`src/rtl/seq_gen.sv`:
```
// seq_gen: seeded LFSR colour-sequence generator and LED player for the Genius game
module seq_gen #(
  parameter int NUM_COLORS = 4,
  parameter int DEPTH = 16,
  parameter int ON_CYCLES = 4,
  parameter int GAP_CYCLES = 2
) (
  input  logic                      clk,
  input  logic                      rst,
  input  logic                      new_game,
  input  logic [15:0]               seed,
  input  logic                      play,
  input  logic [$clog2(DEPTH):0]    length,
  input  logic [$clog2(DEPTH)-1:0]  rd_addr,
  output logic [NUM_COLORS-1:0]     rd_color,
  output logic [NUM_COLORS-1:0]     led,
  output logic                      busy,
  output logic                      ready,
  output logic                      done
);
  localparam int CW = $clog2(NUM_COLORS);
  localparam int AW = $clog2(DEPTH);
  localparam int LW = AW + 1;
  localparam int TW = $clog2((ON_CYCLES > GAP_CYCLES ? ON_CYCLES : GAP_CYCLES) + 1);
  localparam logic [NUM_COLORS-1:0] ONE = {{(NUM_COLORS-1){1'b0}}, 1'b1};
  typedef enum logic [1:0] {IDLE, GEN, ON, GAP} state_t;
  state_t state, state_n;
  logic [CW-1:0] mem [DEPTH];
  logic [15:0] lfsr;
  logic [AW-1:0] idx;
  logic [LW-1:0] len, len_c;
  logic [TW-1:0] cnt;
  logic start_play, trivial, gen_end, on_end, gap_end, last_step;
  assign len_c = length > LW'(DEPTH) ? LW'(DEPTH) : length;
  assign start_play = state == IDLE && play && !new_game && ready && len_c != '0;
  assign trivial = state == IDLE && play && !new_game && !start_play;
  assign gen_end = idx == AW'(DEPTH - 1);
  assign on_end = cnt == TW'(ON_CYCLES - 1);
  assign gap_end = cnt == TW'(GAP_CYCLES - 1);
  assign last_step = {1'b0, idx} == len - LW'(1);
  always_ff @(posedge clk) begin
    if (rst) begin
      state <= IDLE;
      lfsr <= 16'hACE1;
      idx <= '0;
      len <= '0;
      cnt <= '0;
      ready <= 1'b0;
      done <= 1'b0;
      rd_color <= '0;
    end else begin
      state <= state_n;
      cnt <= state_n != state ? '0 : cnt + TW'(1);
      idx <= state == IDLE ? '0 : (state == GEN || (state == GAP && gap_end && !last_step)) ? idx + AW'(1) : idx;
      len <= start_play ? len_c : len;
      lfsr <= (state == IDLE && new_game) ? (seed == 16'h0 ? 16'hACE1 : seed) :
              state == GEN ? {lfsr[14:0], lfsr[15] ^ lfsr[13] ^ lfsr[12] ^ lfsr[10]} : lfsr;
      ready <= (state == IDLE && new_game) ? 1'b0 : (state == GEN && gen_end) ? 1'b1 : ready;
      done <= trivial || (state == GAP && gap_end && last_step);
      rd_color <= ready ? ONE << mem[rd_addr] : '0;
    end
  end
  // Memory is not reset; ready gates every read of it.
  always_ff @(posedge clk)
    if (state == GEN) mem[idx] <= lfsr[CW-1:0];
  always_comb begin
    state_n = state;
    case (state)
      IDLE: state_n = new_game ? GEN : start_play ? ON : IDLE;
      GEN:  state_n = gen_end ? IDLE : GEN;
      ON:   state_n = on_end ? GAP : ON;
      GAP:  state_n = gap_end ? (last_step ? IDLE : ON) : GAP;
    endcase
  end
  always_comb begin
    led = state == ON ? ONE << mem[idx] : '0;
    busy = state != IDLE;
  end
endmodule
```
`config.mk`:
```
export PLATFORM = ihp-sg13g2
export DESIGN_NAME = seq_gen
export DESIGN_NICKNAME = d
export VERILOG_FILES = /design/src/rtl/seq_gen.sv
export SDC_FILE = /design/constraint.sdc
export NUM_CORES = 1
export LEC_CHECK = 0
export BUFFER_PORTS_ARGS = -buffer_cell sg13g2_buf_1
export CAP_MARGIN = 40
export CORE_ASPECT_RATIO = 1.4
export CORE_UTILIZATION = 40
export CTS_BUF_LIST = sg13g2_buf_8
export CTS_CLUSTER_SIZE = 7
export DETAILED_ROUTE_END_ITERATION = 7
export SYNTH_ARGS = -nofsm -noshare
export SYNTH_HDL_FRONTEND = slang
export SYNTH_SLANG_ARGS = --single-unit
export TNS_END_PERCENT = 20
```
`constraint.sdc`:
```
create_clock -name clk -period 1 [get_ports clk]
set_input_delay 0.15 -clock clk [delete_from_list [all_inputs] [get_ports clk]]
set_output_delay 0.15 -clock clk [all_outputs]
set_load 0.02 [all_outputs]
```
`ihp-sg13g2_excerpts/config.mk`:
```
# Excerpt of ihp-sg13g2/config.mk
# The design's config.mk overrides what is set with ?=.
export DONT_USE_CELLS += \
sg13g2_lgcp_1 \
sg13g2_sighold \
sg13g2_slgcp_1 \
sg13g2_dfrbp_2
export MIN_ROUTING_LAYER    ?= Metal2
export MAX_ROUTING_LAYER    ?= Metal5
```
`ihp-sg13g2_excerpts/tech.lef`:
```
# Excerpt of ihp-sg13g2/lef/sg13g2_tech.lef
LAYER Metal2
  TYPE ROUTING ;
  DIRECTION VERTICAL ;
  PITCH 0.48 ;
  WIDTH 0.20 ;
END Metal2
LAYER Metal3
  TYPE ROUTING ;
  DIRECTION HORIZONTAL ;
  PITCH 0.42 ;
  WIDTH 0.20 ;
END Metal3
LAYER Metal4
  TYPE ROUTING ;
  DIRECTION VERTICAL ;
  PITCH 0.48 ;
  WIDTH 0.20 ;
END Metal4
LAYER Metal5
  TYPE ROUTING ;
  DIRECTION HORIZONTAL ;
  PITCH 0.42 ;
  WIDTH 0.20 ;
END Metal5
# Excerpt of ihp-sg13g2/lef/sg13g2_stdcell.lef
SITE CoreSite
  CLASS CORE ;
  SIZE 0.48 BY 3.78 ;
END CoreSite
```
`ihp-sg13g2_excerpts/setRC.tcl`:
```
# Excerpt of ihp-sg13g2/setRC.tcl
# Resistance in kohm and capacitance in pF, per um of wire. Final timing uses extracted values instead.
set_layer_rc -layer Metal2 -resistance 2.53519E-03 -capacitance 1.69121E-04
set_layer_rc -layer Metal3 -resistance 1.54329E-03 -capacitance 1.82832E-04
set_layer_rc -layer Metal4 -resistance 6.31424E-04 -capacitance 1.66454E-04
set_layer_rc -layer Metal5 -resistance 6.84051E-04 -capacitance 8.57431E-05
set_wire_rc -signal -resistance 2.07259E-03 -capacitance 1.73072E-04
set_wire_rc -clock -resistance 2.48603E-03 -capacitance 1.44812E-04
```
`ihp-sg13g2_excerpts/cells.lib`:
```
/* Parts of the Liberty data used for synthesis and timing (excerpt, values as in the source).
   Cells: for some kinds of gate, the type with the most instances after synthesis (run 1). Some
   cells of the worst setup path after synthesis (run 1) are included. Delay tables are given for
   some arcs of that path, cut to the rows and columns near its slews and loads. Where several
   tables fit an arc's edges, the slowest sets its delay; tables that set no delay on this path are
   left out. Further tables are examples, with their first few index points only. Everything else is
   left out. */
/* ihp-sg13g2/lib/sg13g2_stdcell_typ_1p20V_25C.lib */
library (sg13g2_stdcell_typ_1p20V_25C) {
  delay_model : table_lookup;
  capacitive_load_unit (1,pf);
  leakage_power_unit : "1pW";
  time_unit : "1ns";
  voltage_unit : "1V";
  nom_temperature : 25;
  nom_voltage : 1.2;
  operating_conditions (sg13g2_stdcell_typ_1p20V_25C) {
    process : 1;
    temperature : 25;
    voltage : 1.2;
  }
  lu_table_template (TIMING_DELAY_7x7ds1) {
    variable_1 : input_net_transition;
    variable_2 : total_output_net_capacitance;
  }
  power_lut_template (passive_POWER_7x1ds1) {
    variable_1 : input_transition_time;
  }
  cell (sg13g2_a21oi_1) {
    area : 9.072;
    cell_leakage_power : 114.477;
    pin (Y) {
      direction : "output";
      function : "!((A1*A2)+B1)";
      max_capacitance : 0.3;
    }
    pin (A1) {
      direction : "input";
      capacitance : 0.00301392;
      rise_capacitance : 0.00298592;
      fall_capacitance : 0.00304192;
    }
    pin (A2) {
      direction : "input";
      capacitance : 0.00304949;
      rise_capacitance : 0.00309582;
      fall_capacitance : 0.00300316;
    }
    pin (B1) {
      direction : "input";
      capacitance : 0.00287829;
      rise_capacitance : 0.0029488;
      fall_capacitance : 0.00280779;
    }
  }
  cell (sg13g2_buf_2) {
    area : 9.072;
    pin (X) {
      direction : "output";
      function : "A";
      max_capacitance : 0.6;
      timing () {
        related_pin : "A";
        timing_sense : positive_unate;
        timing_type : combinational;
        cell_rise (TIMING_DELAY_7x7ds1) {
          index_1 ("0.0186, 0.0966");
          index_2 ("0.001, 0.0468, 0.078");
          values ( \
            "0.0560683, 0.126202, 0.169967", \
            "0.0935084, 0.164723, 0.20844" \
          );
        }
      }
    }
    pin (A) {
      direction : "input";
      capacitance : 0.00261926;
      rise_capacitance : 0.002663;
      fall_capacitance : 0.00257552;
    }
  }
  cell (sg13g2_dfrbpq_1) {
    area : 48.9888;
    cell_leakage_power : 510.516;
    pin (Q) {
      direction : "output";
      function : "IQ";
      max_capacitance : 0.3;
      timing () {
        related_pin : "CLK";
        timing_sense : non_unate;
        timing_type : rising_edge;
        cell_rise (TIMING_DELAY_7x7ds1) {
          index_1 ("0.0186, 0.0966");
          index_2 ("0.001, 0.0234, 0.039");
          values ( \
            "0.156312, 0.221556, 0.264872", \
            "0.193883, 0.259702, 0.303134" \
          );
        }
      }
    }
    pin (CLK) {
      direction : "input";
      capacitance : 0.00276968;
      rise_capacitance : 0.00296935;
      fall_capacitance : 0.00253673;
      internal_power () {
        rise_power (passive_POWER_7x1ds1) {
          index_1 ("0.0186, 0.0966");
          values ( \
            "0.0110468, 0.0106605" \
          );
        }
      }
    }
    pin (D) {
      direction : "input";
      capacitance : 0.00141962;
      rise_capacitance : 0.00140953;
      fall_capacitance : 0.00142972;
    }
    pin (RESET_B) {
      direction : "input";
      capacitance : 0.00508666;
      rise_capacitance : 0.00509659;
      fall_capacitance : 0.00507838;
    }
    ff (IQ,IQN) {
      clear : "RESET_B'";
      clocked_on : "CLK";
      next_state : "D";
    }
  }
  cell (sg13g2_mux2_1) {
    area : 18.144;
    cell_leakage_power : 246.339;
    pin (X) {
      direction : "output";
      function : "(!S*A0)+(S*A1)";
      max_capacitance : 0.3;
      timing () {
        related_pin : "A0";
        timing_sense : positive_unate;
        timing_type : combinational;
        cell_fall (TIMING_DELAY_7x7ds1) {
          index_1 ("0.0186, 0.0966");
          index_2 ("0.001, 0.0234");
          values ( \
            "0.0971854, 0.171616", \
            "0.128783, 0.204304" \
          );
        }
      }
      timing () {
        related_pin : "A1";
        timing_sense : positive_unate;
        timing_type : combinational;
        cell_fall (TIMING_DELAY_7x7ds1) {
          index_1 ("0.0186, 0.0966, 0.174");
          index_2 ("0.001, 0.0234, 0.039");
          values ( \
            "0.0969935, 0.171768, 0.209285", \
            "0.128675, 0.204437, 0.242149", \
            "0.152699, 0.230586, 0.268573" \
          );
        }
      }
    }
    pin (A0) {
      direction : "input";
      capacitance : 0.00278055;
      rise_capacitance : 0.00282301;
      fall_capacitance : 0.00273808;
    }
    pin (A1) {
      direction : "input";
      capacitance : 0.00288461;
      rise_capacitance : 0.0029269;
      fall_capacitance : 0.00284232;
    }
    pin (S) {
      direction : "input";
      capacitance : 0.00505031;
      rise_capacitance : 0.00509659;
      fall_capacitance : 0.00500403;
    }
  }
  cell (sg13g2_mux4_1) {
    area : 38.1024;
    pin (X) {
      direction : "output";
      function : "(A0*(!S0*!S1))+(A1*(S0*!S1))+(A2*(!S0*S1))+(A3*(S0*S1))";
      max_capacitance : 0.3;
      timing () {
        related_pin : "S0";
        timing_sense : negative_unate;
        timing_type : combinational;
        when : "(A2 * !A3 * S1)";
        cell_fall (TIMING_DELAY_7x7ds1) {
          index_1 ("0.0966, 0.174");
          index_2 ("0.001, 0.0234");
          values ( \
            "0.234428, 0.315231", \
            "0.259685, 0.3404" \
          );
        }
      }
    }
    pin (A0) {
      direction : "input";
      capacitance : 0.0027824;
      rise_capacitance : 0.00282588;
      fall_capacitance : 0.00273892;
    }
    pin (A1) {
      direction : "input";
      capacitance : 0.00275974;
      rise_capacitance : 0.00280055;
      fall_capacitance : 0.00271894;
    }
    pin (A2) {
      direction : "input";
      capacitance : 0.00278105;
      rise_capacitance : 0.0028228;
      fall_capacitance : 0.0027393;
    }
    pin (A3) {
      direction : "input";
      capacitance : 0.00284281;
      rise_capacitance : 0.00288339;
      fall_capacitance : 0.00280222;
    }
    pin (S0) {
      direction : "input";
      capacitance : 0.00824878;
      rise_capacitance : 0.00983066;
      fall_capacitance : 0.0066669;
    }
    pin (S1) {
      direction : "input";
      capacitance : 0.00501805;
      rise_capacitance : 0.0050733;
      fall_capacitance : 0.0049628;
    }
  }
  cell (sg13g2_nor4_1) {
    area : 10.8864;
    pin (Y) {
      direction : "output";
      function : "!(A+B+C+D)";
      max_capacitance : 0.3;
      timing () {
        related_pin : "C";
        timing_sense : negative_unate;
        timing_type : combinational;
        cell_rise (TIMING_DELAY_7x7ds1) {
          index_1 ("0.0186, 0.0966");
          index_2 ("0.001, 0.0234");
          values ( \
            "0.0976314, 0.364548", \
            "0.121566, 0.390387" \
          );
        }
      }
    }
    pin (A) {
      direction : "input";
      capacitance : 0.00298675;
      rise_capacitance : 0.0029524;
      fall_capacitance : 0.00302109;
    }
    pin (B) {
      direction : "input";
      capacitance : 0.003003;
      rise_capacitance : 0.00299387;
      fall_capacitance : 0.00301212;
    }
    pin (C) {
      direction : "input";
      capacitance : 0.00297233;
      rise_capacitance : 0.00298617;
      fall_capacitance : 0.00295848;
    }
    pin (D) {
      direction : "input";
      capacitance : 0.00283259;
      rise_capacitance : 0.00292446;
      fall_capacitance : 0.00274073;
    }
  }
}
```
## After elaboration in Yosys (flattened, before gate mapping)

Memories as Yosys holds them, arrays and structs flattened. A register that Yosys moved wholly into a read port is not among the register bits.
Cells that the tools add are included.

| storage, ports and cells | value |
|---|---|
| memories | 1 |
| input port bits | 29 |
| word-level logic and storage cells | 67 |
| RAM bits | 32 |
| output and inout port bits | 11 |
| register bits after elaboration | 36 |

Memories:

| memory | depth | bits a word | read ports | clocked after Yosys merged registers in | wr ports | RTL line | RTL |
|---|---|---|---|---|---|---|---|
| mem | 16 | 2 | 2 | 1 | 1 | 28 | `logic [CW-1:0] mem [DEPTH];` |

| cells by class | value |
|---|---|
| magnitude comparators | 1 |
| bitwise gates (word level) | 4 |
| shifts and indexed selects | 2 |
| reduce and logical (&&, ||, !) cells | 24 |
| eq/ne operators | 8 |
| mux-type cells | 16 |
| $add $sub $neg | 3 |

Operators with widths:

| operator | count |
|---|---|
| $mux 16 | 3 |
| $logic_not 16->1 | 1 |
| $mux 4 | 3 |
| $logic_and 1x1->1 | 10 |
| $mux 2 | 4 |
| $pmux 2 s4 | 1 |
| $reduce_or 2->1 | 4 |
| $shl 1x2->4 const A | 2 |
| $eq 4x5->1 | 1 |
| $gt 5x5->1 const B | 1 |
| $mux 5 | 1 |
| $reduce_bool 5->1 | 1 |
| $sub 5x1->5 const B | 1 |
| $add 4x1->4 const B | 1 |
| $eq 2x2->1 const B | 2 |
| $eq 4x4->1 const B | 1 |
| $mux 1 | 4 |
| $reduce_bool 2->1 | 2 |
| $add 3x1->3 const B | 1 |
| $eq 3x1->1 const B | 1 |
| $eq 3x2->1 const B | 1 |
| $logic_not 1->1 | 3 |
| $xor 1x1->1 | 3 |
| $eq 2x1->1 const B | 1 |
| other kinds (4) | 5 |

## Depth between registers and ports, before layout

Gate-level depths: netlist (run 1).

| depth | value |
|---|---|
| depth after elaboration | 10 |
| gate-level depth with buffers | 8 |
| depth with buffers taken out | 5 |

## Worst setup path before layout (run 1)

Ideal clock, no wire load.

| timing | value |
|---|---|
| path kind | reg2out |
| start point | register with a tool-made name |
| end point | output port led[0] |
| required time | 850 ps |
| path buffers | 1 |
| setup slack | -286 ps |
| arrival | 1136 ps |
| stages on the path, launching flop included | 6 |
| cells stage by stage | dfrbpq_1 -> buf_2 -> mux4_1 -> mux2_1 -> mux2_1 -> nor4_1 |

RTL lines:

| element | RTL line | RTL |
|---|---|---|
| end: declaration | 16 | `output logic [NUM_COLORS-1:0] led,` |

## The excerpt's cells in the synthesized netlist (run 1)

Cells by type:

| cell | count | area (sq um) |
|---|---|---|
| dfrbpq_1 | 72 | 3527.2 |
| mux2_1 | 48 | 870.9 |
| a21oi_1 | 23 | 208.7 |
| mux4_1 | 16 | 609.6 |
| nor4_1 | 13 | 141.5 |
| buf_2 | 12 | 108.9 |
| other types (28) | 186 | 1788.6 |
| all cells | 370 | 7255.4 |

## Worst setup path after synthesis (run 1), arc by arc

Ideal clock, no wire load.

| start of the path | value |
|---|---|
| path kind | reg2out |
| clock arrival at the launching flip-flop | 0.0000 ns |

Arcs:

| cell | arc | edge in and out | input transition (ns) | load capacitance (pF) | cell delay (ns) | output arrival (ns) |
|---|---|---|---|---|---|---|
| dfrbpq_1 | CLK->Q | rise->rise | 0.0000 | 0.0027 | 0.1522 | 0.1522 |
| buf_2 | A->X | rise->rise | 0.0235 | 0.0596 | 0.1466 | 0.2988 |
| mux4_1 | S0->X | rise->fall | 0.1300 | 0.0028 | 0.2520 | 0.5508 |
| mux2_1 | A1->X | fall->fall | 0.0389 | 0.0027 | 0.1111 | 0.6618 |
| mux2_1 | A0->X | fall->fall | 0.0349 | 0.0111 | 0.1375 | 0.7993 |
| nor4_1 | C->Y | fall->rise | 0.0582 | 0.0200 | 0.3370 | 1.1363 |

| at the end point | value |
|---|---|
| arrival | 1.1363 ns |
| required time | 0.8500 ns |
| setup slack | -0.2863 ns |

==> results by group, run 1 <==
Die
  • Core box area: 17560 um^2
  • Tap cells: 0
  • Die Height: 194.4 um
  • Row Count: 41
  • I/O pins: 40
  • Initial core utilization: 41.33%
  • Die Area: 28930 um^2
  • Die span in x: 148.8 um

Pwr
  • Design Power: 0.006813 W
  • Pwr dens: 685.3 nW/um^2
  • Peak supply drop: 0.01392 V
  • Pleak: 534.8 nW

Worst setup path
  • Worst-case reg-to-reg path depth: 6
  • Crit Path Category: flip-flop to output pin
  • CP required: 0.85 ns
  • CP endpoint kind: output pin
  • Startpoint Class: flip-flop
  • Critical Path AT: 1.28 ns
  • CP Max Fanout: 5

Yosys
  • Mapped cell area: 7256 um^2
  • Yosys warning count: 1
  • Synth Area per Inst: 19.61 um^2
  • Main synth FF type: dfrbpq_1
  • Synth Register Bits: 72
  • Synth unique cells: 34
  • Area contributors post-synth: dfrbpq_1, mux2_1, mux4_1, a21oi_1, nand2_1
  • Register area share after synthesis: 48.61%
  • Yosys top cell by area: dfrbpq_1
  • Syn Inst Count: 370
  • Area share of the largest cell type after synthesis: 48.61%

Drt
  • WL per Instance: 24.71 um
  • Residual DRC: 0
  • Routed Metal2 length: 8815 um
  • Number of DRC markers in iteration 0: 218
  • Routed Antenna Nets: 0
  • Via Count: 3479
  • Detailed-router iteration count before antenna repair: 4
  • DR WL Metal3: 5384 um
  • Vias per cell: 5.703
  • Routed WL: 15070 um
  • Metal4 WL: 872 um

Timing
  • Final min period: 1.425 ns
  • Setup Skew: 0.003268 ns
  • Setup WS post-layout: -0.4254 ns
  • Worst Tran Pin Value: 0.2272 ns
  • Pins Over Slew Limit: 0
  • Hold Violations, Final: 0
  • Final setup TNS: -3.494 ns
  • Period utilization: 142.5%
  • Number of setup violations in the final report: 30
  • RSZ-0062 raised after global routing: yes
  • Slew margin rel.: 90.94%
  • Number of max-fanout violations in the final report: 1
  • FMAX: 701.5 MHz

Placement
  • Post-DP Area: 8932 um^2
  • Pre-CTS setup slack: -0.2356 ns
  • Post-DP HPWL: 12050 um
  • IO buf count: 39
  • Final Wtd Congestion: 0.5291

Finish
  • Most frequent cells in the layout: buf_1, tiehi, dfrbpq_1
  • Antenna diode count: 0
  • Nets: 633
  • Final Util: 56.62%
  • Share of layout cells above drive strength 1: 22.95%
  • Area grow syn2layout: 37.01%
  • Commonest non-fill, non-tap cell in the layout: buf_1
  • Final instance area: 9941 um^2

Global route
  • Total gr overflow: 0
  • Initial antenna violation count: 0
  • GRT Total Usage: 7.353%
  • Largest net degree at the start of global routing: 17
  • First-pass GRT wire length: 23270 um
  • Vias in the first global route: 3516

Clock network
  • Root buffer cell: buf_8
  • Clock Latency Late Sink: 0.22 ns
  • CTS tree: done
  • Clock buffer count from CTS: 17
  • Reg clk slew, reported paths: 0.03 ns
  • CTS H-tree lvls: 4
  • Clk sinks: 72
  • CTS max path bufs: 2

Flow run
  • MaxCap Viol Count: 0

Hold path
  • Worst hold path cell count: 3
  • Worst Hold Class: primary input to flip-flop

Outcome
  • Outcome: finished, violations left
  • Failing checks: max-fanout violations, negative setup slack
==> stage by stage <==
| step | std cells | hold slack, ns |
|---|---|---|
| 6_report | 610 | 0.1368 |
| 4_1_cts | 608 | 0.1210 |
| 3_3_place_gp | 578 | 0.2877 |
| 5_1_grt | 610 | 0.1205 |
| 3_5_place_dp | 578 | 0.2937 |
| 2_1_floorplan | 441 | 0.2558 |
==> cell usage after synthesis, types with 3 or more instances <==
cell	number
dfrbpq_1	72
mux2_1	48
a21oi_1	23
nand2_1	23
nor2_1	19
o21ai_1	17
mux4_1	16
nor3_1	16
buf_1	15
nand3_1	15
nor4_1	13
buf_2	12
a22oi_1	10
nand2b_1	8
and2_1	6
inv_1	6
nor2b_1	6
xnor2_1	5
a221oi_1	4
buf_4	4
nand3b_1	4
a21o_1	3
and3_1	3
and4_1	3
nand2_2	3
nor2_2	3
xor2_1	3
==> worst paths after layout <==
| kind | startpoint | to | slack, ns |
|---|---|---|---|
| worst max-delay path | flip-flop | led[0] | -0.43 |
| worst min-delay path | length[0] | len[0] | 0.14 |
| worst max register to register | idx[3] | idx[2] | -0.16 |
| worst min register to register | lfsr[14] | lfsr[14] | 0.30 |
==> critical path, cell delays in order (launching register included) <==
cell and delay (ns):
dfrbpq_1 0.18, buf_8 0.09, mux4_1 0.22, mux2_1 0.13, mux2_2 0.18, nor4_2 0.12
buf_2 0.13
==> what timing repair did <==
action / 4_1_cts / 5_1_grt
setup endpoints to repair: 70 / 77
resized for setup: 54 / 44
hold buffers: 0 / 0
setup buffers: 5 / 2
gates cloned: 0 / 0
pin swaps: 17 / 28
==> power by group <==
part,switching (W),total [W],internal (W)
registers,0.0000573,0.00410,0.00404
logic,0.000329,0.000677,0.000348
clock network,0.000781,0.00204,0.00126
==> layer usage <==
metal | GRT usage, % | part of all wire, %
Metal5 | 0 | 0
Metal4 | 0.1439 | 5.8
Metal3 | 9.242 | 36
Metal2 | 21.52 | 58
==> flip-flops by register name, indices dropped and copies added (netlist names), named ones only <==
| register | flops |
|---|---|
| mem | 32 |
| lfsr | 16 |
| len | 5 |
| idx | 4 |
| rd_color | 4 |
| cnt | 3 |
| state | 2 |
| done | 1 |
| ready | 1 |
==> cell type report <==
type	count	area (um^2)
clock buffers	17	401.0
clock inverters	8	43.55
fillers	970	7615
inverters	6	32.66
multi-input cells	259	3580
flip-flops and latches	72	3554
tie cells	72	522.5
repair buffers	176	1807
==> cells by family (layout without fill, tap and decap cells) <==
family	after synthesis	after routing	share of synthesized area, %
muxes	64	64	20.41
xor gates and xnor gates	8	8	1.600
and+or+nand+nor	130	130	16.58
DFF	72	72	48.61
other	1	72	0.1000
AOI/OAI and AO/OA	57	57	7.822
buffers and inverters	38	207	4.876
(Power assumes the default switching activity.)
==> run 2, diff against run 1 <==
- CORE_MARGIN: default -> 20
==> run 2 against run 1 <==
- the run still ends with max-fanout violations, negative setup slack unresolved
- fmax is 2.7% lower
- die area is 6.0% higher
- non-clock buffer count is 4 higher
- hold slack worse by 0.013 ns
- sequential cell count stayed put
- largest cell class is now flip-flops and latches
- routed wire length is 0.80% higher
- critical endpoint is now led[1]
- clock skew hardly changed
- sequential share of layout area is 0.57 points higher
- global-route usage is 0.44 points lower
- combinational power is 2% lower
- sequential power hardly changed
- via count is 1.8% higher
==> results by group, run 2 (synthesis results as in run 1) <==
Outcome
  • Outcome: finished, violations left (unchanged)
  • Failing checks: max-fanout violations, negative setup slack (unchanged)

Global route
  • GRT Total Usage: 6.916% (was 7.353%)
  • Total gr overflow: 0 (unchanged)
  • Metal4 Resource Use GR: 0.2864% (was 0.1439%)
  • GRT busiest layer: Metal2 (unchanged)
  • Largest net degree at the start of global routing: 17 (unchanged)
  • GR Util Metal2: 19.92% (was 21.52%)
  • Grt Metal3 use: 8.919% (was 9.242%)
  • Initial antenna violation count: 0 (unchanged)
  • Vias in the first global route: 3518 (was 3516)
  • First-pass GRT wire length: 23380 um (was 23270 um)

Timing
  • Period utilization: 146.5% (was 142.5%)
  • FMAX: 682.8 MHz (was 701.5 MHz)
  • Slew margin rel.: 91.66% (was 90.94%)
  • Worst Tran Pin Value: 0.2090 ns (was 0.2272 ns)
  • Setup WS post-layout: -0.4646 ns (was -0.4254 ns)
  • Min Hold Slack: 0.1236 ns (was 0.1368 ns)
  • Hold Violations, Final: 0 (unchanged)
  • Final setup TNS: -3.503 ns (was -3.494 ns)
  • Number of setup violations in the final report: 40 (was 30)
  • Setup Skew: 0.003083 ns (was 0.003268 ns)
  • RSZ-0062 raised after global routing: yes (unchanged)
  • Pins Over Slew Limit: 0 (unchanged)
  • Final min period: 1.465 ns (was 1.425 ns)
  • Number of max-fanout violations in the final report: 1 (unchanged)

Finish
  • Share of layout cells above drive strength 1: 21.17% (was 22.95%)
  • Most frequent cells in the layout: buf_1, tiehi, dfrbpq_1 (unchanged)
  • Top Registers: mem: 32 flops, lfsr: 16 flops, len: 5 flops (unchanged)
  • Biggest register: mem (unchanged)
  • Final instance area: 9776 um^2 (was 9941 um^2)
  • Antenna diode count: 0 (unchanged)
  • Finished Layout Cells: 614 (was 610)
  • Commonest non-fill, non-tap cell in the layout: buf_1 (unchanged)
  • Nets: 637 (was 633)
  • Max reg flops: 32 (unchanged)
  • Area grow syn2layout: 34.73% (was 37.01%)
  • Fill count: 963 (was 970)

Drt
  • WL per Instance: 24.74 um (was 24.71 um)
  • Residual DRC: 0 (unchanged)
  • Detailed-router iteration count before antenna repair: 4 (unchanged)
  • Via Count: 3542 (was 3479)
  • Number of DRC markers in iteration 0: 193 (was 218)
  • Routed Antenna Nets: 0 (unchanged)
  • Routed WL: 15190 um (was 15070 um)
  • Vias per cell: 5.769 (was 5.703)

Worst setup path
  • CP required: 0.85 ns (about the same)
  • Max stage delay cell, worst path: mux4_1 (unchanged)
  • Startpoint Class: flip-flop (unchanged)
  • Worst-case reg-to-reg path depth: 6 (unchanged)
  • Bufs and invs on worst path: 3 (was 2)
  • CP endpoint kind: output pin (unchanged)
  • Worst path most repeated cell: buf_8
  • Cell Chain, Critical Path: buf_8, mux4_1, mux2_1, mux2_2, buf_8, nor2_2, buf_8 (was buf_8, mux4_1, mux2_1, mux2_2, nor4_2, buf_2)
  • Delay-heaviest family, CP: multiplexers (unchanged)
  • CP max stage delay: 0.22 ns (about the same)
  • R2r setup slk: -0.13 ns (was -0.16 ns)
  • Crit path depth: 7 (was 6)
  • Critical Path AT: 1.31 ns (was 1.28 ns)
  • Crit Path Category: flip-flop to output pin (unchanged)
  • CP Max Fanout: 5 (unchanged)

Placement
  • Post-DP HPWL: 12340 um (was 12050 um)
  • IO buf count: 39 (unchanged)
  • Final Wtd Congestion: 0.5443 (was 0.5291)
  • Post-DP Area: 8921 um^2 (was 8932 um^2)
  • Placed Cells: 582 (was 578)

Clock network
  • Clock buffer count from CTS: 17 (unchanged)
  • CTS max path bufs: 2 (unchanged)
  • Reg clk slew, reported paths: 0.03 ns (about the same)
  • Root buffer cell: buf_8 (unchanged)
  • Clk sinks: 72 (unchanged)
  • CTS H-tree lvls: 4 (unchanged)
  • CTS tree: done (unchanged)
  • Hold_buf cts: 0 (unchanged)
  • Clock Latency Late Sink: 0.23 ns (was 0.22 ns)

Die
  • Die Area: 30670 um^2 (was 28930 um^2)
  • Initial core utilization: 41.33% (unchanged)
  • Die span in x: 153.8 um (was 148.8 um)
  • Die Height: 199.4 um (was 194.4 um)
  • Core box area: 17560 um^2 (unchanged)
  • I/O pins: 40 (unchanged)
  • Row Count: 41 (unchanged)
  • Tap cells: 0 (unchanged)

Pwr
  • Pwr dens: 695.2 nW/um^2 (was 685.3 nW/um^2)
  • Peak supply drop: 0.009855 V (was 0.01392 V)
  • Design Power: 0.006796 W (was 0.006813 W)
  • Pleak: 544.2 nW (was 534.8 nW)

Hold path
  • Worst hold path cell count: 3 (unchanged)
  • Worst Hold Class: primary input to flip-flop (unchanged)

Flow run
  • MaxCap Viol Count: 0 (unchanged)
run 2: cell type report:
class | count | area, um^2 | share of cell area (%)
clock buffer | 17 | 401.0 | 4.102
clock inverter | 8 | 43.55 | 0.4454
inverter | 6 | 32.66 | 0.3341
multi-input combinational | 259 | 3545 | 36.27
sequential | 72 | 3551 | 36.32
tie | 72 | 522.5 | 5.345
timing repair buffer | 180 | 1680 | 17.19
run 2: where the power goes:
part	internal [W]	total (W)	switching [W]
combinational	0.000337	0.000662	0.000325
sequential	0.00403	0.00409	0.0000575
clock	0.00126	0.00204	0.000785
run 2: worst reg2reg max path: stages (launching register included):
cell	delay, ns
dfrbpq_2	0.20
or3_1	0.14
o21ai_1	0.09
a22oi_1	0.11
buf_8	0.11
a221oi_1	0.17
mux2_1	0.20
run 2: path summary, 6_finish.rpt:
check,startpoint,endpoint
worst min register to register,lfsr[8],lfsr[8]
worst max-delay path,flip-flop,led[1]
worst min-delay path,length[0],len[0]
worst max register to register,len[2],idx[2]
run 2: per-layer routing:
metal / wire, um / vias up
Metal5: 9 / -
Metal4: 800 / 3
Metal3: 5390 / 95
Metal2: 8991 / 1608
Metal1: - / 1836
run 2: timing repair:
item	CTS	global route
resized for setup	39	46
endpoints found under the setup margin	72	77
setup buffers	4	4
pin swaps	15	19
run 2: per-stage QoR:
step / worst slack [ns] / utilization (%)
final: -0.4646 / 55.68
after global routing: -0.5372 / 55.68
after CTS: -0.4864 / 54.33
after detailed placement: -0.2750 / 50.82
after global placement: -0.2136 / 50.82
after floorplan: -0.1202 / -
